This run uses the IHP SG13G2 PDK with a modified .lib file. The gates' delay, capacitance and power values were changed, so the results differ from those of the original IHP SG13G2. The other PDK files (.lef, .gds, wire RC) are unchanged.

`config.mk`:
```
export PLATFORM = ihp-sg13g2
export DESIGN_NAME = ts_readout_arbiter
export DESIGN_NICKNAME = d
export VERILOG_FILES = /design/src/rtl/ts_readout_arbiter_pkg.sv /design/src/rtl/ts_readout_arbiter_rr_pick.sv /design/src/rtl/ts_readout_arbiter.sv
export SDC_FILE = /design/constraint.sdc
export NUM_CORES = 1
export LEC_CHECK = 0
export BUFFER_PORTS_ARGS = -buffer_cell sg13g2_buf_2
export CORE_MARGIN = 30
export CORE_UTILIZATION = 49
export CTS_CLUSTER_DIAMETER = 50
export CTS_CLUSTER_SIZE = 8
export DETAILED_ROUTE_END_ITERATION = 8
export GPL_TIMING_DRIVEN = 0
export HOLD_SLACK_MARGIN = 0.15
export LIB_FILES = /design/modified/sg13g2_stdcell_typ_1p20V_25C.lib
export PLACE_DENSITY = 0.82
export SLEW_MARGIN = 20
export SYNTH_ARGS = -nofsm -noshare
export SYNTH_HDL_FRONTEND = slang
export SYNTH_SLANG_ARGS = --single-unit
```
`constraint.sdc`:
```
create_clock -name BUS_CLK -period 3.25 [get_ports BUS_CLK]
set_input_delay 0.65 -clock BUS_CLK [delete_from_list [all_inputs] [get_ports BUS_CLK]]
set_output_delay 0.65 -clock BUS_CLK [all_outputs]
set_load 0.01 [all_outputs]
```
`src/rtl/ts_readout_arbiter_pkg.sv`:
```
// Shared types and sizing helpers for the timestamp readout arbiter and its pick logic.
package ts_arb_pkg;

  typedef enum logic [1:0] {
    IDLE  = 2'd0,
    GRANT = 2'd1,
    HOLD  = 2'd2
  } arb_state_e;

  localparam int ID_W             = 3;
  localparam int SPLIT_W          = 8;
  localparam logic [SPLIT_W-1:0] SPLIT_MAX = 8'hFF;
  localparam int DEF_MAX_BURST    = 16;
  localparam int DEF_HOLD_TIMEOUT = 255;

  // Bits needed to hold every value 0..max_val.
  function automatic int cnt_width(input int max_val);
    return $clog2(max_val + 1);
  endfunction

endpackage

```
`src/rtl/ts_readout_arbiter_rr_pick.sv`:
```
// Combinational rotating priority encoder: first set request at or above ptr, wrapping modulo N.
module rr_pick #(
  parameter int N     = 4,
  parameter int IDX_W = 3
) (
  input  logic [N-1:0]     req,
  input  logic [IDX_W-1:0] ptr,
  output logic [IDX_W-1:0] idx,
  output logic             valid
);

  localparam int SW = IDX_W + 1;

  logic [N-1:0]  rot;
  logic [SW-1:0] sum;

  // Rotate so bit 0 is the pointer position; the lowest surviving hit wins.
  always_comb begin
    rot   = N'({req, req} >> ptr);
    idx   = '0;
    valid = 1'b0;
    sum   = '0;
    for (int k = N - 1; k >= 0; k--) begin
      sum   = {1'b0, ptr} + SW'(k);
      sum   = (sum >= SW'(N)) ? (sum - SW'(N)) : sum;
      idx   = rot[k] ? sum[IDX_W-1:0] : idx;
      valid = rot[k] ? 1'b1 : valid;
    end
  end

endmodule

```
`src/rtl/ts_readout_arbiter.sv`:
```
// Round-robin merge of FWFT readout streams into one FIFO write port, keeping
// ATOMIC-word records contiguous and bounding each grant to MAX_BURST words.
module ts_readout_arbiter
  import ts_arb_pkg::*;
#(
  parameter int N_SRC        = 4,
  parameter int DATA_WIDTH   = 32,
  parameter int ATOMIC       = 2,
  parameter int MAX_BURST    = DEF_MAX_BURST,
  parameter int HOLD_TIMEOUT = DEF_HOLD_TIMEOUT
) (
  input  logic                        BUS_CLK,
  input  logic                        BUS_RST,
  input  logic [N_SRC-1:0]            SRC_EN,
  input  logic [N_SRC-1:0]            SRC_EMPTY,
  input  logic [N_SRC*DATA_WIDTH-1:0] SRC_DATA,
  output logic [N_SRC-1:0]            SRC_READ,
  input  logic                        OUT_FULL,
  output logic                        OUT_WRITE,
  output logic [DATA_WIDTH-1:0]       OUT_DATA,
  output logic [ID_W-1:0]             GRANT_ID,
  output logic                        BUSY,
  output logic [SPLIT_W-1:0]          SPLIT_CNT
);

  localparam int BURST_W = cnt_width(MAX_BURST);
  localparam int HOLD_W  = cnt_width(HOLD_TIMEOUT);

  arb_state_e            state, state_nxt;
  logic [ID_W-1:0]       rr_ptr, pick_idx, next_ptr;
  logic                  pick_valid;
  logic [BURST_W-1:0]    burst_cnt;
  logic [HOLD_W-1:0]     hold_cnt;
  logic [N_SRC-1:0]      req, sel_mask;
  logic                  cur_en, cur_empty, cur_req, rd;
  logic                  mid_record, last_word, release_now, split_now, hold_tick;
  logic [DATA_WIDTH-1:0] cur_data;

  assign req        = SRC_EN & ~SRC_EMPTY;
  assign sel_mask   = N_SRC'(1'b1) << GRANT_ID;
  assign cur_en     = |(SRC_EN & sel_mask);
  assign cur_empty  = |(SRC_EMPTY & sel_mask);
  assign cur_req    = cur_en & ~cur_empty;
  assign cur_data   = DATA_WIDTH'(SRC_DATA >> (32'(GRANT_ID) * DATA_WIDTH));
  assign mid_record = (burst_cnt % BURST_W'(ATOMIC)) != '0;
  assign last_word  = burst_cnt == BURST_W'(MAX_BURST - 1);
  assign next_ptr   = (GRANT_ID == ID_W'(N_SRC - 1)) ? '0 : (GRANT_ID + ID_W'(1));

  rr_pick #(
    .N     (N_SRC),
    .IDX_W (ID_W)
  ) u_pick (
    .req   (req),
    .ptr   (rr_ptr),
    .idx   (pick_idx),
    .valid (pick_valid)
  );

  // State register.
  always_ff @(posedge BUS_CLK or posedge BUS_RST) begin
    if (BUS_RST) begin
      state <= IDLE;
    end else begin
      state <= state_nxt;
    end
  end

  // Next-state and release/split decisions.
  always_comb begin
    state_nxt   = state;
    release_now = 1'b0;
    split_now   = 1'b0;
    hold_tick   = 1'b0;
    case (state)
      IDLE: state_nxt = pick_valid ? GRANT : IDLE;
      GRANT: begin
        if (!cur_en) begin
          release_now = 1'b1;
          split_now   = mid_record;
        end else if (rd) begin
          release_now = last_word;
        end else if (cur_empty) begin
          state_nxt   = mid_record ? HOLD : GRANT;
          release_now = ~mid_record;
        end else begin
          state_nxt = GRANT;
        end
      end
      HOLD: begin
        if (!cur_en) begin
          release_now = 1'b1;
          split_now   = 1'b1;
        end else if (!cur_empty) begin
          state_nxt   = GRANT;
          release_now = rd & last_word;
        end else if (hold_cnt == HOLD_W'(HOLD_TIMEOUT)) begin
          release_now = 1'b1;
          split_now   = 1'b1;
        end else begin
          hold_tick = 1'b1;
        end
      end
      default: state_nxt = IDLE;
    endcase
    if (release_now) begin
      state_nxt = IDLE;
    end else begin
      state_nxt = state_nxt;
    end
  end

  // Pop strobe and busy flag; reads are legal in HOLD as soon as data reappears.
  always_comb begin
    rd       = (state != IDLE) & cur_req & ~OUT_FULL;
    SRC_READ = rd ? sel_mask : '0;
    BUSY     = state != IDLE;
  end

  // Output word register, grant bookkeeping and counters.
  always_ff @(posedge BUS_CLK or posedge BUS_RST) begin
    if (BUS_RST) begin
      OUT_WRITE <= 1'b0;
      OUT_DATA  <= '0;
      GRANT_ID  <= '0;
      rr_ptr    <= '0;
      burst_cnt <= '0;
      hold_cnt  <= '0;
      SPLIT_CNT <= '0;
    end else begin
      OUT_WRITE <= rd;
      OUT_DATA  <= rd ? cur_data : OUT_DATA;
      if (state == IDLE && pick_valid) begin
        GRANT_ID  <= pick_idx;
        burst_cnt <= '0;
      end else if (rd) begin
        burst_cnt <= burst_cnt + BURST_W'(1);
      end else begin
        burst_cnt <= burst_cnt;
      end
      rr_ptr   <= release_now ? next_ptr : rr_ptr;
      hold_cnt <= (state != HOLD) ? '0 : (hold_tick ? hold_cnt + HOLD_W'(1) : hold_cnt);
      if (split_now && SPLIT_CNT != SPLIT_MAX) begin
        SPLIT_CNT <= SPLIT_CNT + SPLIT_W'(1);
      end else begin
        SPLIT_CNT <= SPLIT_CNT;
      end
    end
  end

endmodule

```
`ihp-sg13g2_excerpts/config.mk`:
```
# Excerpt of ihp-sg13g2/config.mk
# The design's config.mk overrides what is set with ?=.
export DONT_USE_CELLS += \
sg13g2_lgcp_1 \
sg13g2_sighold \
sg13g2_slgcp_1 \
sg13g2_dfrbp_2
export MIN_ROUTING_LAYER    ?= Metal2
export MAX_ROUTING_LAYER    ?= Metal5
```
`ihp-sg13g2_excerpts/tech.lef`:
```
# Excerpt of ihp-sg13g2/lef/sg13g2_tech.lef
LAYER Metal1
  TYPE ROUTING ;
  DIRECTION HORIZONTAL ;
  PITCH 0.42 ;
  WIDTH 0.16 ;
END Metal1
LAYER Metal2
  TYPE ROUTING ;
  DIRECTION VERTICAL ;
  PITCH 0.48 ;
  WIDTH 0.20 ;
END Metal2
LAYER Metal3
  TYPE ROUTING ;
  DIRECTION HORIZONTAL ;
  PITCH 0.42 ;
  WIDTH 0.20 ;
END Metal3
LAYER Metal4
  TYPE ROUTING ;
  DIRECTION VERTICAL ;
  PITCH 0.48 ;
  WIDTH 0.20 ;
END Metal4
LAYER Metal5
  TYPE ROUTING ;
  DIRECTION HORIZONTAL ;
  PITCH 0.42 ;
  WIDTH 0.20 ;
END Metal5
# Excerpt of ihp-sg13g2/lef/sg13g2_stdcell.lef
SITE CoreSite
  CLASS CORE ;
  SIZE 0.48 BY 3.78 ;
END CoreSite
```
`ihp-sg13g2_excerpts/setRC.tcl`:
```
# Excerpt of ihp-sg13g2/setRC.tcl
# kohm/um and pF/um, for estimates until the routed wires are extracted.
set_layer_rc -layer Metal2 -resistance 2.53519E-03 -capacitance 1.69121E-04
set_layer_rc -layer Metal3 -resistance 1.54329E-03 -capacitance 1.82832E-04
set_layer_rc -layer Metal4 -resistance 6.31424E-04 -capacitance 1.66454E-04
set_layer_rc -layer Metal5 -resistance 6.84051E-04 -capacitance 8.57431E-05
set_wire_rc -signal -resistance 2.07259E-03 -capacitance 1.73072E-04
set_wire_rc -clock -resistance 2.48603E-03 -capacitance 1.44812E-04
```
`ihp-sg13g2_excerpts/modified/cells.lib`:
```
/* Modified .lib (not the original IHP SG13G2 values) */
/* Excerpt of the modified library that the flow read. Cells: for some kinds of gate, the type with
   the most total area after synthesis of run 1. It also covers part of the worst setup path after
   layout of run 1. Some of that path's arcs have their delay table, with only the index points near
   the path's slews and loads. The other tables are samples, cut to their first index points.
   Everything else is left out. */
/* /design/modified/sg13g2_stdcell_typ_1p20V_25C.lib (modified) */
library (sg13g2_stdcell_typ_1p20V_25C) {
  delay_model : table_lookup;
  capacitive_load_unit (1,pf);
  leakage_power_unit : "1pW";
  time_unit : "1ns";
  voltage_unit : "1V";
  nom_voltage : 1.2;
  power_lut_template (POWER_7x7ds1) {
    variable_1 : input_transition_time;
    variable_2 : total_output_net_capacitance;
  }
  lu_table_template (TIMING_DELAY_7x7ds1) {
    variable_1 : input_net_transition;
    variable_2 : total_output_net_capacitance;
  }
  power_lut_template (passive_POWER_7x1ds1) {
    variable_1 : input_transition_time;
  }
  cell (sg13g2_a21oi_1) {
    area : 9.072;
    cell_leakage_power : 238.112;
    pin (Y) {
      direction : "output";
      function : "!((A1*A2)+B1)";
      timing () {
        related_pin : "A1";
        timing_sense : negative_unate;
        timing_type : combinational;
        cell_rise (TIMING_DELAY_7x7ds1) {
          index_1 ("0.0186, 0.0966, 0.174");
          index_2 ("0.001, 0.0234, 0.039");
          values ( \
            "0.0483175, 0.184064, 0.276798", \
            "0.0748272, 0.217497, 0.310668", \
            "0.0893387, 0.245606, 0.339962" \
          );
        }
      }
    }
    pin (A1) {
      direction : "input";
      capacitance : 0.00397837;
      rise_capacitance : 0.00394141;
      fall_capacitance : 0.00401533;
    }
    pin (A2) {
      direction : "input";
      capacitance : 0.00402533;
      rise_capacitance : 0.00408648;
      fall_capacitance : 0.00396417;
    }
    pin (B1) {
      direction : "input";
      capacitance : 0.00379934;
      rise_capacitance : 0.00389242;
      fall_capacitance : 0.00370628;
    }
  }
  cell (sg13g2_and4_1) {
    area : 14.5152;
    cell_leakage_power : 256.726;
    pin (X) {
      direction : "output";
      function : "(A*B*C*D)";
      timing () {
        related_pin : "B";
        timing_sense : positive_unate;
        timing_type : combinational;
        cell_rise (TIMING_DELAY_7x7ds1) {
          index_1 ("0.174, 0.3294");
          index_2 ("0.001, 0.0234");
          values ( \
            "0.227506, 0.334555", \
            "0.27353, 0.384297" \
          );
        }
      }
    }
    pin (A) {
      direction : "input";
      capacitance : 0.00260675;
      rise_capacitance : 0.00259204;
      fall_capacitance : 0.00262145;
    }
    pin (B) {
      direction : "input";
      capacitance : 0.00274537;
      rise_capacitance : 0.00278329;
      fall_capacitance : 0.00270744;
    }
    pin (C) {
      direction : "input";
      capacitance : 0.00274031;
      rise_capacitance : 0.00278847;
      fall_capacitance : 0.00269215;
    }
    pin (D) {
      direction : "input";
      capacitance : 0.00274907;
      rise_capacitance : 0.00280761;
      fall_capacitance : 0.00269051;
    }
  }
  cell (sg13g2_buf_1) {
    area : 7.2576;
    pin (X) {
      direction : "output";
      function : "A";
      timing () {
        related_pin : "A";
        timing_sense : positive_unate;
        timing_type : combinational;
        cell_rise (TIMING_DELAY_7x7ds1) {
          index_1 ("0.0966, 0.174, 0.3294");
          index_2 ("0.0234, 0.039");
          values ( \
            "0.195489, 0.252666", \
            "0.22372, 0.280789", \
            "0.265542, 0.322504" \
          );
        }
      }
    }
    pin (A) {
      direction : "input";
      capacitance : 0.00224076;
      rise_capacitance : 0.0022698;
      fall_capacitance : 0.00221171;
    }
  }
  cell (sg13g2_buf_2) {
    area : 9.072;
    pin (X) {
      direction : "output";
      function : "A";
      timing () {
        related_pin : "A";
        timing_sense : positive_unate;
        timing_type : combinational;
        cell_rise (TIMING_DELAY_7x7ds1) {
          index_1 ("0.0186, 0.0966, 0.174, 0.3294");
          index_2 ("0.001, 0.0468, 0.078, 0.1296, 0.216");
          values ( \
            "0.0734495, 0.165325, 0.222657, 0.316913, 0.474633", \
            "0.122496, 0.215787, 0.273056, 0.367247, 0.524663", \
            "0.15423, 0.249462, 0.306819, 0.401126, 0.558597", \
            "0.200158, 0.300929, 0.357352, 0.45111, 0.608167" \
          );
        }
      }
    }
    pin (A) {
      direction : "input";
      capacitance : 0.00259307;
      rise_capacitance : 0.00263637;
      fall_capacitance : 0.00254976;
    }
  }
  cell (sg13g2_buf_4) {
    area : 14.5152;
    pin (X) {
      direction : "output";
      function : "A";
      timing () {
        related_pin : "A";
        timing_sense : positive_unate;
        timing_type : combinational;
        cell_rise (TIMING_DELAY_7x7ds1) {
          index_1 ("0.0186, 0.0966, 0.174");
          index_2 ("0.001, 0.0936");
          values ( \
            "0.0928301, 0.191878", \
            "0.147456, 0.248054", \
            "0.18611, 0.289948" \
          );
        }
      }
    }
    pin (A) {
      direction : "input";
      capacitance : 0.00366513;
      rise_capacitance : 0.00382061;
      fall_capacitance : 0.00350966;
    }
  }
  cell (sg13g2_buf_8) {
    area : 23.5872;
    cell_leakage_power : 1731.73;
    pin (X) {
      direction : "output";
      function : "A";
      timing () {
        related_pin : "A";
        timing_sense : positive_unate;
        timing_type : combinational;
        cell_rise (TIMING_DELAY_7x7ds1) {
          index_1 ("0.0186, 0.0966, 0.174");
          index_2 ("0.001, 0.1872, 0.312");
          values ( \
            "0.0731902, 0.168611, 0.226077", \
            "0.122719, 0.21968, 0.276951", \
            "0.154942, 0.254475, 0.311623" \
          );
        }
      }
    }
    pin (A) {
      direction : "input";
      capacitance : 0.00848012;
      rise_capacitance : 0.00862176;
      fall_capacitance : 0.00833849;
    }
  }
  cell (sg13g2_dfrbpq_1) {
    area : 48.9888;
    cell_leakage_power : 827.036;
    pin (Q) {
      direction : "output";
      function : "IQ";
      timing () {
        related_pin : "CLK";
        timing_sense : non_unate;
        timing_type : rising_edge;
        cell_rise (TIMING_DELAY_7x7ds1) {
          index_1 ("0.0186, 0.0966");
          index_2 ("0.001, 0.0234, 0.039");
          values ( \
            "0.17038, 0.241496, 0.28871", \
            "0.211332, 0.283075, 0.330416" \
          );
        }
      }
    }
    pin (CLK) {
      direction : "input";
      capacitance : 0.00354519;
      rise_capacitance : 0.00380077;
      fall_capacitance : 0.00324701;
      internal_power () {
        rise_power (passive_POWER_7x1ds1) {
          index_1 ("0.0186, 0.0966, 0.174");
          values ( \
            "0.0131457, 0.012686, 0.0127174" \
          );
        }
      }
    }
    pin (D) {
      direction : "input";
      capacitance : 0.00181711;
      rise_capacitance : 0.0018042;
      fall_capacitance : 0.00183004;
    }
    pin (RESET_B) {
      direction : "input";
      capacitance : 0.00651092;
      rise_capacitance : 0.00652364;
      fall_capacitance : 0.00650033;
    }
    ff (IQ,IQN) {
      clear : "RESET_B'";
      clocked_on : "CLK";
      next_state : "D";
    }
  }
  cell (sg13g2_inv_1) {
    area : 5.4432;
    cell_leakage_power : 158.138;
    pin (Y) {
      direction : "output";
      function : "!(A)";
      timing () {
        related_pin : "A";
        timing_sense : negative_unate;
        timing_type : combinational;
        cell_rise (TIMING_DELAY_7x7ds1) {
          index_1 ("0.0186, 0.0966, 0.174");
          index_2 ("0.001, 0.0234, 0.039");
          values ( \
            "0.0250889, 0.103574, 0.156327", \
            "0.0485967, 0.155402, 0.210257", \
            "0.0603403, 0.196457, 0.257709" \
          );
        }
      }
    }
    pin (A) {
      direction : "input";
      capacitance : 0.00335492;
      rise_capacitance : 0.00341546;
      fall_capacitance : 0.00329438;
    }
  }
  cell (sg13g2_mux4_1) {
    area : 38.1024;
    cell_leakage_power : 637.016;
    pin (X) {
      direction : "output";
      function : "(A0*(!S0*!S1))+(A1*(S0*!S1))+(A2*(!S0*S1))+(A3*(S0*S1))";
      timing () {
        related_pin : "A0";
        timing_sense : positive_unate;
        timing_type : combinational;
        cell_rise (TIMING_DELAY_7x7ds1) {
          index_1 ("0.0186, 0.0966, 0.174");
          index_2 ("0.001, 0.0234");
          values ( \
            "0.178741, 0.282328", \
            "0.22158, 0.325342", \
            "0.257404, 0.362398" \
          );
        }
      }
      internal_power () {
        related_pin : "S1";
        rise_power (POWER_7x7ds1) {
          index_1 ("0.0186, 0.0966");
          index_2 ("0.001, 0.0234, 0.039");
          values ( \
            "0.00773393, 0.0080451, 0.00809262", \
            "0.00803906, 0.00841596, 0.00844071" \
          );
        }
      }
    }
    pin (A0) {
      direction : "input";
      capacitance : 0.00383971;
      rise_capacitance : 0.00389971;
      fall_capacitance : 0.00377971;
    }
    pin (A1) {
      direction : "input";
      capacitance : 0.00380844;
      rise_capacitance : 0.00386476;
      fall_capacitance : 0.00375214;
    }
    pin (A2) {
      direction : "input";
      capacitance : 0.00383785;
      rise_capacitance : 0.00389546;
      fall_capacitance : 0.00378023;
    }
    pin (A3) {
      direction : "input";
      capacitance : 0.00392308;
      rise_capacitance : 0.00397908;
      fall_capacitance : 0.00386706;
    }
    pin (S0) {
      direction : "input";
      capacitance : 0.0113833;
      rise_capacitance : 0.0135663;
      fall_capacitance : 0.00920032;
    }
    pin (S1) {
      direction : "input";
      capacitance : 0.00692491;
      rise_capacitance : 0.00700115;
      fall_capacitance : 0.00684866;
    }
  }
  cell (sg13g2_nand2_1) {
    area : 7.2576;
    cell_leakage_power : 121.056;
    pin (Y) {
      direction : "output";
      function : "!(A*B)";
      timing () {
        related_pin : "A";
        timing_sense : negative_unate;
        timing_type : combinational;
        cell_rise (TIMING_DELAY_7x7ds1) {
          index_1 ("0.0186, 0.0966");
          index_2 ("0.001, 0.0234, 0.039");
          values ( \
            "0.0233995, 0.0894661, 0.133999", \
            "0.0450168, 0.133398, 0.17952" \
          );
        }
      }
    }
    pin (A) {
      direction : "input";
      capacitance : 0.00378057;
      rise_capacitance : 0.00383521;
      fall_capacitance : 0.00372593;
    }
    pin (B) {
      direction : "input";
      capacitance : 0.00390134;
      rise_capacitance : 0.0040558;
      fall_capacitance : 0.00374686;
    }
  }
  cell (sg13g2_nor2_1) {
    area : 7.2576;
    cell_leakage_power : 126.873;
    pin (Y) {
      direction : "output";
      function : "!(A+B)";
      timing () {
        related_pin : "A";
        timing_sense : negative_unate;
        timing_type : combinational;
        cell_rise (TIMING_DELAY_7x7ds1) {
          index_1 ("0.0186, 0.0966");
          index_2 ("0.001, 0.0234, 0.039");
          values ( \
            "0.0687946, 0.283584, 0.430821", \
            "0.107601, 0.334626, 0.482358" \
          );
        }
      }
      internal_power () {
        related_pin : "B";
        rise_power (POWER_7x7ds1) {
          index_1 ("0.0186, 0.0966, 0.174");
          index_2 ("0.001, 0.0234");
          values ( \
            "0.0021685, 0.0025741", \
            "0.00208752, 0.0023282", \
            "0.00223711, 0.00230673" \
          );
        }
      }
    }
    pin (A) {
      direction : "input";
      capacitance : 0.0040137;
      rise_capacitance : 0.00397608;
      fall_capacitance : 0.00405132;
    }
    pin (B) {
      direction : "input";
      capacitance : 0.00385316;
      rise_capacitance : 0.00395046;
      fall_capacitance : 0.00375585;
    }
  }
  cell (sg13g2_o21ai_1) {
    area : 9.072;
    cell_leakage_power : 149.435;
    pin (Y) {
      direction : "output";
      function : "!((A1+A2)*B1)";
      timing () {
        related_pin : "A1";
        timing_sense : negative_unate;
        timing_type : combinational;
        cell_rise (TIMING_DELAY_7x7ds1) {
          index_1 ("0.0186, 0.0966");
          index_2 ("0.001, 0.0234, 0.039");
          values ( \
            "0.0929097, 0.310842, 0.460068", \
            "0.132534, 0.355884, 0.505504" \
          );
        }
      }
    }
    pin (A1) {
      direction : "input";
      capacitance : 0.00475389;
      rise_capacitance : 0.00488449;
      fall_capacitance : 0.00462328;
    }
    pin (A2) {
      direction : "input";
      capacitance : 0.00471025;
      rise_capacitance : 0.00497383;
      fall_capacitance : 0.00444666;
    }
    pin (B1) {
      direction : "input";
      capacitance : 0.00452558;
      rise_capacitance : 0.00465246;
      fall_capacitance : 0.00439869;
    }
  }
  cell (sg13g2_or4_2) {
    area : 16.3296;
    cell_leakage_power : 289.144;
    pin (X) {
      direction : "output";
      function : "(A+B+C+D)";
      timing () {
        related_pin : "A";
        timing_sense : positive_unate;
        timing_type : combinational;
        cell_rise (TIMING_DELAY_7x7ds1) {
          index_1 ("0.0186, 0.0966");
          index_2 ("0.001, 0.0468, 0.078");
          values ( \
            "0.0948122, 0.187071, 0.241185", \
            "0.150181, 0.242745, 0.296814" \
          );
        }
      }
    }
    pin (A) {
      direction : "input";
      capacitance : 0.00264496;
      rise_capacitance : 0.00265596;
      fall_capacitance : 0.00263395;
    }
    pin (B) {
      direction : "input";
      capacitance : 0.00256998;
      rise_capacitance : 0.00260306;
      fall_capacitance : 0.00253691;
    }
    pin (C) {
      direction : "input";
      capacitance : 0.0025374;
      rise_capacitance : 0.00258759;
      fall_capacitance : 0.00248722;
    }
    pin (D) {
      direction : "input";
      capacitance : 0.0024494;
      rise_capacitance : 0.00255769;
      fall_capacitance : 0.00234113;
    }
  }
  cell (sg13g2_tielo) {
    area : 7.2576;
    cell_leakage_power : 140.571;
    pin (L_LO) {
      direction : "output";
      function : "0";
    }
  }
  cell (sg13g2_xor2_1) {
    area : 14.5152;
    cell_leakage_power : 474.98;
    pin (X) {
      direction : "output";
      function : "(A^B)";
      timing () {
        related_pin : "A";
        timing_sense : non_unate;
        timing_type : combinational;
        cell_rise (TIMING_DELAY_7x7ds1) {
          index_1 ("0.0186, 0.0966");
          index_2 ("0.001, 0.0234");
          values ( \
            "0.0669479, 0.21736", \
            "0.0995671, 0.255094" \
          );
        }
      }
    }
    pin (A) {
      direction : "input";
      capacitance : 0.00614744;
      rise_capacitance : 0.00622061;
      fall_capacitance : 0.00607426;
    }
    pin (B) {
      direction : "input";
      capacitance : 0.0054951;
      rise_capacitance : 0.00558194;
      fall_capacitance : 0.00540826;
    }
  }
}
```
The following results are with the modified .lib, not the original.
# After elaboration in Yosys (flattened, before gate mapping)
# Cells that the tools add are included.
[classes]
add_sub_neg = 11
mul = 0
div = 0
magnitude_cmp = 4
eq_ne = 11
shifts = 3
mux = 42
n_bitwise = 11
n_reduce_logical = 9
[ops]
columns = ["cell", "count"]
rows = [
  ["$shr A128 B8 Y32", 1],
  ["$mux W3", 9],
  ["$mux W1", 18],
  ["$add A8 B1 Y8 const B", 2],
  ["$mux W8", 2],
  ["$mux W2", 7],
  ["$and A4 B4 Y4", 3],
  ["$ge A4 B3 Y1 const B", 3],
  ["$ne A3 B3 Y1 const B", 4],
  ["$sub A3 B3 Y3 const B", 4],
  ["$mux W5", 2],
  ["$add A3 B2 Y4 const B", 2],
  ["$eq A8 B8 Y1 const B", 1],
  ["$ne A8 B8 Y1 const B", 1],
  ["$reduce_or A4 Y1", 2],
  ["$shr A8 B3 Y4", 1],
  ["$pmux W2 S3", 1],
  ["$reduce_bool A2 Y1", 3],
  ["$add A5 B1 Y5 const B", 1],
  ["$eq A5 B4 Y1 const B", 1],
  ["$add A3 B1 Y4 const B", 1],
  ["$and A1 B1 Y1", 4],
  ["$mux W4", 1],
  ["$not A4 Y4", 1],
  ["other kinds (12)", 16],
]
[word_totals]
ff_bits = 62
latchBits = 0
mem_bits_rw = 0
mem_bits_ro = 0
inputBits = 139
out_inout_bits = 49
wordCells = 99
n_memories = 0

# Longest topological paths before layout
# Gate-level depths: netlist of run 1.
[logic_depth]
word_depth = 13
mapped_depth = 8

# Modules after synthesis
# Synthesis of run 1 repeated with hierarchy kept, for this count alone.
[hier_totals]
cells_unflattened = 389
hier_area_um2 = 7123.2
[by_module_without_submodules]
columns = ["mod", "instances", "cells_each", "area_each_um2", "seq_area_each_um2"]
rows = [
  ["ts_readout_arbiter", 1, 356, 6718.6, 3037.3],
  ["rr_pick", 1, 33, 404.6, 0.0],
]

# Least setup slack after synthesis of run 1
# OpenSTA, ideal clock, no wires.
[synth_timing]
kind = "flip-flop to output port"
start = "reg GRANT_ID[0]"
end = "out SRC_READ[3]"
arrival_ns = 1.345
path_slack_ns = 1.255
stages_incl_launch_ff = 5
path_cell_list = "dfrbpq_1 -> buf_4 -> buf_8 -> buf_1 -> and4_1"
[synth_between]
elab_chain_cells = 8
[synth_lines]
columns = ["item", "line_no", "source"]
rows = [
  ["start: declaration", "ts_readout_arbiter.sv:21", "output logic [ID_W-1:0] GRANT_ID,"],
  ["start signal: assignment", "ts_readout_arbiter.sv:133", "GRANT_ID <= pick_idx;"],
  ["$shl A1 B3 Y4 (*)", "ts_readout_arbiter.sv:40", "assign sel_mask = N_SRC'(1'b1) << GRANT_ID;"],
  ["$and A4 B4 Y4", "ts_readout_arbiter.sv:42", "assign cur_empty = |(SRC_EMPTY & sel_mask);"],
  ["$reduce_or A4 Y1", "ts_readout_arbiter.sv:42", ""],
  ["$not A1 Y1", "ts_readout_arbiter.sv:43", "assign cur_req = cur_en & ~cur_empty;"],
  ["$and A1 B1 Y1", "ts_readout_arbiter.sv:43", ""],
  ["$and A1 B1 Y1 (2 in a row)", "ts_readout_arbiter.sv:114", "rd = (state != IDLE) & cur_req & ~OUT_FULL;"],
  ["$mux W4 (*)", "ts_readout_arbiter.sv:115", "SRC_READ = rd ? sel_mask : '0;"],
  ["end: declaration", "ts_readout_arbiter.sv:17", "output logic [N_SRC-1:0] SRC_READ,"],
]
# Every way passes the cells marked *; elsewhere a longest branch is shown, timed or not.

# Worst setup path in the final report of run 1
# Ends and elaborated chain as after synthesis.

# Use of the excerpt's cells after synthesis of run 1
[synth_cell_usage]
columns = ["cell_type", "count", "area_um2"]
rows = [
  ["dfrbpq_1", 61, 2988.3],
  ["mux4_1", 35, 1333.6],
  ["nor2_1", 19, 137.9],
  ["xor2_1", 8, 116.1],
  ["nand2_1", 15, 108.9],
  ["buf_8", 4, 94.3],
  ["a21oi_1", 10, 90.7],
  ["buf_1", 12, 87.1],
  ["o21ai_1", 8, 72.6],
  ["inv_1", 12, 65.3],
  ["buf_2", 6, 54.4],
  ["and4_1", 3, 43.5],
  ["buf_4", 2, 29.0],
  ["or4_2", 1, 16.3],
  ["tielo", 1, 7.3],
  ["other types (21)", 113, 1527.6],
  ["all cells", 310, 6773.0],
]

# Slew, load and delay along the final worst setup path of run 1
# With extracted wires. A load is pins plus wire; the timer also models wire resistance, so a delay can differ from the table's value at that load.
[layout_launch]
kind = "flip-flop to output port"
launch_clk_at_ns = 0.4420
[layout_path_arcs]
columns = ["cell_type", "pins", "edges", "input_wire_delay_ns", "input_slew_ns", "output_load_pF", "arc_delay_ns"]
rows = [
  ["dfrbpq_1", "CLK -> Q", "rise -> rise", 0.0000, 0.0447, 0.0100, 0.2128],
  ["buf_4", "A -> X", "rise -> rise", 0.0001, 0.0548, 0.0437, 0.1637],
  ["buf_8", "A -> X", "rise -> rise", 0.0003, 0.0774, 0.0458, 0.1331],
  ["buf_2", "A -> X", "rise -> rise", 0.0003, 0.0485, 0.1059, 0.2913],
  ["buf_1", "A -> X", "rise -> rise", 0.0007, 0.2890, 0.0389, 0.3105],
  ["buf_2", "A -> X", "rise -> rise", 0.0004, 0.2154, 0.0859, 0.3339],
  ["and4_1", "B -> X", "rise -> rise", 0.0006, 0.2373, 0.0031, 0.2565],
  ["buf_2", "A -> X", "rise -> rise", 0.0000, 0.0588, 0.0197, 0.1363],
]
[layout_capture]
arrival_ns = 2.2829
required_ns = 2.6000
path_slack_ns = 0.3171

The following results are with the modified .lib, not the original.
==> metrics.md, run 1 <==
| Metric | Value |
|---|---|
| Max Cap Viol | `0` |
| First-pass GRT wire length | `27,700 µm` |
| Fin crit period | `2.93 ns` |
| Arrival time worst endpoint | `2.28 ns` |
| Row cnt | `31` |
| Netlist cell types | `36` |
| Initial drt markers | `165` |
| Fin Setup TNS | `0 ns` |
| Ports | `188` |
| Final Hold Fails | `0` |
| Peak VDD IR | `10,100 µV` |
| Slew margin rel. | `73.6%` |
| Mapped Nets | `449` |
| Routability cong. | `0.616` |
| Layout area overhead | `34.0%` |
| Sequential element share of the synthesized area | `44.1%` |
| Reg2reg start | `GRANT_ID[0]` |
| Worst-skew pair later-pin latency | `0.45 ns` |
| Run status | `finished, violations left` |
| Register bit count reported by yosys | `61` |
| Max-slew violation count | `0` |
| Via count | `3,431` |
| Clock-pin slew on the worst setup and hold paths | `0.05 ns` |
| Total congestion overflow | `0` |
| Fmax | `341 MHz` |
| # diodes | `0` |
| Tap Cells | `0` |
| Antenna viol nets, final | `0` |
| CTS Sinks | `61` |
| Synthesized area | `6770 µm²` |
| Worst-margin pin slew | `0.662 ns` |
| Final period util | `90.2%` |
| Post-DP HPWL | `17,000 µm` |
| Peak fanout along the critical path | `8` |
| Layout cell share with drive strength beyond 1 | `43.0%` |
| Longest Clk Path Bufs | `2` |
| H-Tree Depth | `4` |
| Worst setup path class | `flop to primary output` |
| Fin util | `66.1%` |
| Hold_sp | `SPLIT_CNT[1]` |
| Sw Pwr | `1010 µW` |
| Pins over their fanout limit | `1` |
| Leakage power | `0.822 µW` |
| Synth area leaders | `dfrbpq_1, mux4_1, mux2_1, nor2_1, xor2_1` |
| Clock power frac | `19.2%` |
| Largest net degree at the start of global routing | `17` |
| Die area | `31,500 µm²` |
| Comb power frac | `38.7%` |
| Worst Setup SP | `GRANT_ID[0]` |
| CTS root buffer | `buf_4` |
| CTS tree | `done` |
| Startpoint types | `flop` |
| Most common cell after layout, fill and taps aside | `buf_2` |
| Seq pwr share | `42.1%` |
| Layout Skew | `0.00462 ns` |
| Initial antenna violation count | `0` |
| Area leader, netlist | `dfrbpq_1` |
| Cells after Synth | `310` |
| Failing checks | `max-fanout violations` |
| Commonest non-fill, non-tap cells in the layout | `buf_2, dfrbpq_1, mux2_1` |
| RSZ-0062 raised after global routing | `false` |
| TritonRoute pass-1 iters | `4` |
| Final setup fails | `0` |
| DRC viols | `0` |
| Sw frac | `24.6%` |
| Hold crit path type | `flop to flop` |
| Syn Area/Cell | `21.8 µm²` |
| Total CTS buffers | `17` |
| Total GRT Usage | `8.22%` |
| Critical Path RT | `2.60 ns` |
| Chip width | `178 µm` |
| Crit path capture type | `primary output` |
| Vias per cell | `6.35` |
| IO buf count | `186` |
| Avg WL per Cell | `36.8 µm` |
| Drt total wl | `19,900 µm` |
| Final net count | `678` |
| Vias in the first global route | `3,451` |
| Area share of the largest cell type after synthesis | `44.1%` |
| Power per Cell Area | `451 nW/µm²` |
| Starting density of the core | `49.4%` |
| Pint | `3090 µW` |
| Post-CTS setup repair buffer count | `0` |
| Ys Warns | `1` |
| Core region area | `13,700 µm²` |
| Die height | `178 µm` |
cell usage after synthesis:
cell       n
dfrbpq_1  61
mux2_1    39
mux4_1    35
nor2_1    19
nand2_1   15
buf_1     12
inv_1     12
a21oi_1   10
nor4_1     9
nand3_1    8
nand4_1    8
o21ai_1    8
xor2_1     8
nand2b_1   7
nor2b_1    7
buf_2      6
and2_1     4
buf_8      4
nor3_1     4
xnor2_1    4
a21o_1     3
a221oi_1   3
a22oi_1    3
and4_1     3
nor2b_2    3
nor3_2     3
a21oi_2    2
buf_4      2
inv_2      1
nand2_2    1
nand3b_1   1
nor4_2     1
or2_1      1
or3_1      1
or4_2      1
tielo      1
worst paths after layout:
check,cells after the start,end,slack [ns]
max in group asynchronous,5,OUT_DATA[18],1.64
worst min-delay path,1,SPLIT_CNT[1],0.36
worst max register to register,10,OUT_DATA[24],0.68
worst min register to register,1,SPLIT_CNT[1],0.36
worst max-delay path,7,SRC_READ[3],0.32
min in group asynchronous,3,hold_cnt[7],0.76
critical path, cell delays in order, from the launching register on:
cell and delay [ns]:
dfrbpq_1 0.21, buf_4 0.16, buf_8 0.13, buf_2 0.29, buf_1 0.31, buf_2 0.33
and4_1 0.26, buf_2 0.14
metal layers:
layer	track usage [%]	vias up	wire [µm]
Metal5	0	-	0
Metal3	11.1	116	7390
Metal4	0.384	0	754
Metal2	22.8	1618	11700
Metal1	-	1697	-
repair_timing:
| action | 4_1_cts | 5_1_grt |
|---|---|---|
| gates resized for setup | 1 | 1 |
| hold buffers | 0 | 0 |
| pin swaps | 0 | 0 |
| setup endpoints to repair | 2 | 1 |
sequential cells by signal, indices dropped and copies added, names as in the netlist:
signal     count
state          2
OUT_WRITE      1
hold_cnt       8
rr_ptr         3
SPLIT_CNT      8
burst_cnt      5
OUT_DATA      32
GRANT_ID       2
power groups by stage:
stage / registers, µW / logic (µW) / clock network [µW]
after floorplan: 1770 / 1020 / 0
after global placement: 1740 / 1510 / 0
after detailed placement: 1740 / 1580 / 0
after CTS: 1720 / 1590 / 793
after global routing: 1740 / 1670 / 828
final: 1720 / 1590 / 786
cell type report:
class | count | area [µm²]
Multi-Input combinational cell | 211 | 3440
Clock buffer | 20 | 435
Inverter | 13 | 72.6
Timing Repair Buffer | 210 | 1870
Tie cell | 1 | 7.26
Sequential cell | 61 | 2990
Fill cell | 633 | 4650
Buffer | 24 | 265
stage by stage:
stage	hold WS [ns]	worst slack (ns)	std cells	area, µm²	power [µW]
2_1_floorplan	0.328	0.702	310	6770	2790
4_1_cts	0.363	0.0888	539	9060	4110
3_3_place_gp	0.319	0.162	496	8460	3240
6_report	0.362	0.317	540	9070	4100
5_1_grt	0.375	0.214	540	9070	4240
3_5_place_dp	0.348	0.390	519	8630	3320
cells by family after synthesis:
| family | synth area share [%] |
|---|---|
| simple gates | 13.6 |
| mux | 30.1 |
| flops | 44.1 |
| buf+inv | 4.98 |
| compound gates | 4.53 |
| xor+xnor | 2.57 |
| other cells | 0.107 |
Power figures use the tool's default switching activity.
==> inputs of run 2 (changes only) <==
--- a/config.mk
+++ b/config.mk
@@ -15,6 +15,7 @@
 export HOLD_SLACK_MARGIN = 0.15
 export LIB_FILES = /design/modified/sg13g2_stdcell_typ_1p20V_25C.lib
 export PLACE_DENSITY = 0.82
+export SETUP_SLACK_MARGIN = 0.4
 export SLEW_MARGIN = 20
 export SYNTH_ARGS = -nofsm -noshare
 export SYNTH_HDL_FRONTEND = slang
The following results are with the modified .lib, not the original.
==> metrics.md, run 2 (synthesis gave the netlist of run 1 again) <==
| Metric | Value |
|---|---|
| Arrival time worst endpoint | `2.01 ns (-0.27 ns)` |
| Peak fanout along the critical path | `8 (unchanged)` |
| DP Area | `8630 µm² (unchanged)` |
| Worst setup path class | `flop to primary output` |
| CP cell instances | `buf_4 -> buf_8 -> buf_4 -> buf_2 -> buf_4 -> and4_1 -> buf_2` |
| Power per Cell Area | `452 nW/µm² (about the same)` |
| Tap Cells | `0 (unchanged)` |
| Chip width | `178 µm (unchanged)` |
| Final Hold Fails | `0 (unchanged)` |
| CTS root buffer | `buf_4` |
| Post-DP HPWL | `17,000 µm (unchanged)` |
| TritonRoute pass-1 iters | `4 (unchanged)` |
| Metal4 wire len | `881 µm (+17%)` |
| Ports | `188 (unchanged)` |
| Row cnt | `31 (unchanged)` |
| Largest regs | `OUT_DATA x32, SPLIT_CNT x8, hold_cnt x8` |
| Uppermost routed layer | `Metal4` |
| Total GRT Usage | `8.22% (unchanged)` |
| Die height | `178 µm (unchanged)` |
| Fin Setup TNS | `0 ns (unchanged)` |
| CTS tree | `done` |
| Layout area overhead | `34.2%` |
| Slew margin rel. | `73.6% (about the same)` |
| DRC viols | `0 (unchanged)` |
| Failing checks | `max-fanout violations` |
| Vias in the first global route | `3,451 (unchanged)` |
| Avg WL per Cell | `36.8 µm (about the same)` |
| Hold crit path type | `flop to flop` |
| RSZ-0062 raised after global routing | `false` |
| Max reg flops | `32 (unchanged)` |
| Metal2 wire length | `11,600 µm (-0.81%)` |
| IO buf count | `186 (unchanged)` |
| Initial antenna violation count | `0 (unchanged)` |
| Max Cap Viol | `0 (unchanged)` |
| Starting density of the core | `49.4% (unchanged)` |
| Longest Clk Path Bufs | `2 (unchanged)` |
| Leakage power | `0.821 µW (-0.11%)` |
| Clock-pin slew on the worst setup and hold paths | `0.05 ns (about the same)` |
| Worst-skew pair later-pin latency | `0.45 ns (about the same)` |
| PnR worst setup slack | `0.592 ns (+0.275 ns)` |
| Pins over their fanout limit | `1 (unchanged)` |
| Total CTS buffers | `17 (unchanged)` |
| Total congestion overflow | `0 (unchanged)` |
| Power after layout | `4110 µW (+0.23%)` |
| Startpoint types | `flop` |
| Die area | `31,500 µm² (unchanged)` |
| Vias per cell | `6.36 (+0.12%)` |
| Drt total wl | `19,900 µm (about the same)` |
| CTS Sinks | `61 (unchanged)` |
| Commonest non-fill, non-tap cells in the layout | `buf_2, dfrbpq_1, mux2_1` |
| Final setup fails | `0 (unchanged)` |
| Fin util | `66.2% (+0.093 points)` |
| Peak VDD IR | `10,100 µV (-0.12%)` |
| Crit path max-delay cell type | `buf_4` |
| Antenna viol nets, final | `0 (unchanged)` |
| Most flops, register | `OUT_DATA` |
| Most common cell after layout, fill and taps aside | `buf_2` |
| Core region area | `13,700 µm² (unchanged)` |
| # diodes | `0 (unchanged)` |
| Initial drt markers | `165 (unchanged)` |
| Fmax | `376 MHz (+10%)` |
| Final Cell Area | `9090 µm² (+0.14%)` |
| Slowest stage delay, CP | `0.25 ns (-0.08 ns)` |
| CTS Hold Bufs | `0 (unchanged)` |
| Largest net degree at the start of global routing | `17 (unchanged)` |
| Layout cell share with drive strength beyond 1 | `43.1% (+0.19 points)` |
| Final period util | `81.8% (-8.4 points)` |
| Post-Place Setup Slack | `0.390 ns (unchanged)` |
| Layout Skew | `0.00496 ns (+0.000342 ns)` |
| First-pass GRT wire length | `27,700 µm (unchanged)` |
| Max-slew violation count | `0 (unchanged)` |
| Most used cell, CP | `buf_4` |
| Final net count | `678 (unchanged)` |
| Crit path capture type | `primary output` |
| Fin crit period | `2.66 ns (-0.275 ns)` |
| Via count | `3,435 (+0.12%)` |
| Routability cong. | `0.616 (unchanged)` |
| Critical Path RT | `2.60 ns (about the same)` |
| Run status | `finished, violations left` |
| H-Tree Depth | `4 (unchanged)` |
| Worst-margin pin slew | `0.662 ns (+0.000658 ns)` |
| WL Metal3 | `7350 µm (-0.47%)` |
-- run 2: stage by stage --
| step | hold slack (ns) | cells |
|---|---|---|
| floorplan | 0.328 | 310 |
| global placement | 0.319 | 496 |
| detailed placement | 0.348 | 519 |
| CTS | 0.363 | 539 |
| global route | 0.375 | 540 |
| finish | 0.360 | 540 |
-- run 2: path summary, 6_finish.rpt --
kind                              start           end  slack [ns]  cells after the start
min reg2reg                SPLIT_CNT[1]  SPLIT_CNT[1]        0.36                      1
max                         GRANT_ID[0]   SRC_READ[3]        0.59                      7
max reg2reg                 GRANT_ID[0]  OUT_DATA[24]        0.81                     10
min in group asynchronous       BUS_RST   hold_cnt[7]        0.76                      3
max in group asynchronous       BUS_RST  OUT_DATA[18]        1.65                      5
min                        SPLIT_CNT[1]  SPLIT_CNT[1]        0.36                      1
-- run 2: where the power goes --
group / internal [µW] / switching, µW / total [µW]
Combinational: 920 / 676 / 1600
Clock: 554 / 231 / 786
Sequential: 1620 / 104 / 1720
-- run 2: repair_timing --
action / 4_1_cts / 5_1_grt
resized for setup: 4 / 1
setup buffers: 0 / 0
endpoints found under the setup margin: 2 / 1
-- run 2: layout make-up --
class                      count  area, µm²
sequential                    61       2990
timing repair buffer         210       1880
buffer                        24        267
fill                         632       4640
inverter                      13       72.6
clock buffer                  20        435
tie                            1       7.26
multi-input combinational    211       3440
-- run 2: layer usage --
layer	track usage, %	up-vias
Metal5	0	-
Metal2	22.8	1606
Metal3	11.1	132
Metal4	0.384	0
Metal1	-	1697
-- run 2: worst max-delay path: cells and delay by family (launching register included) --
family	cells	cell delay, ns
and+or+nand+nor	1	0.22
buffers and inverters	6	1.12
DFF	1	0.21
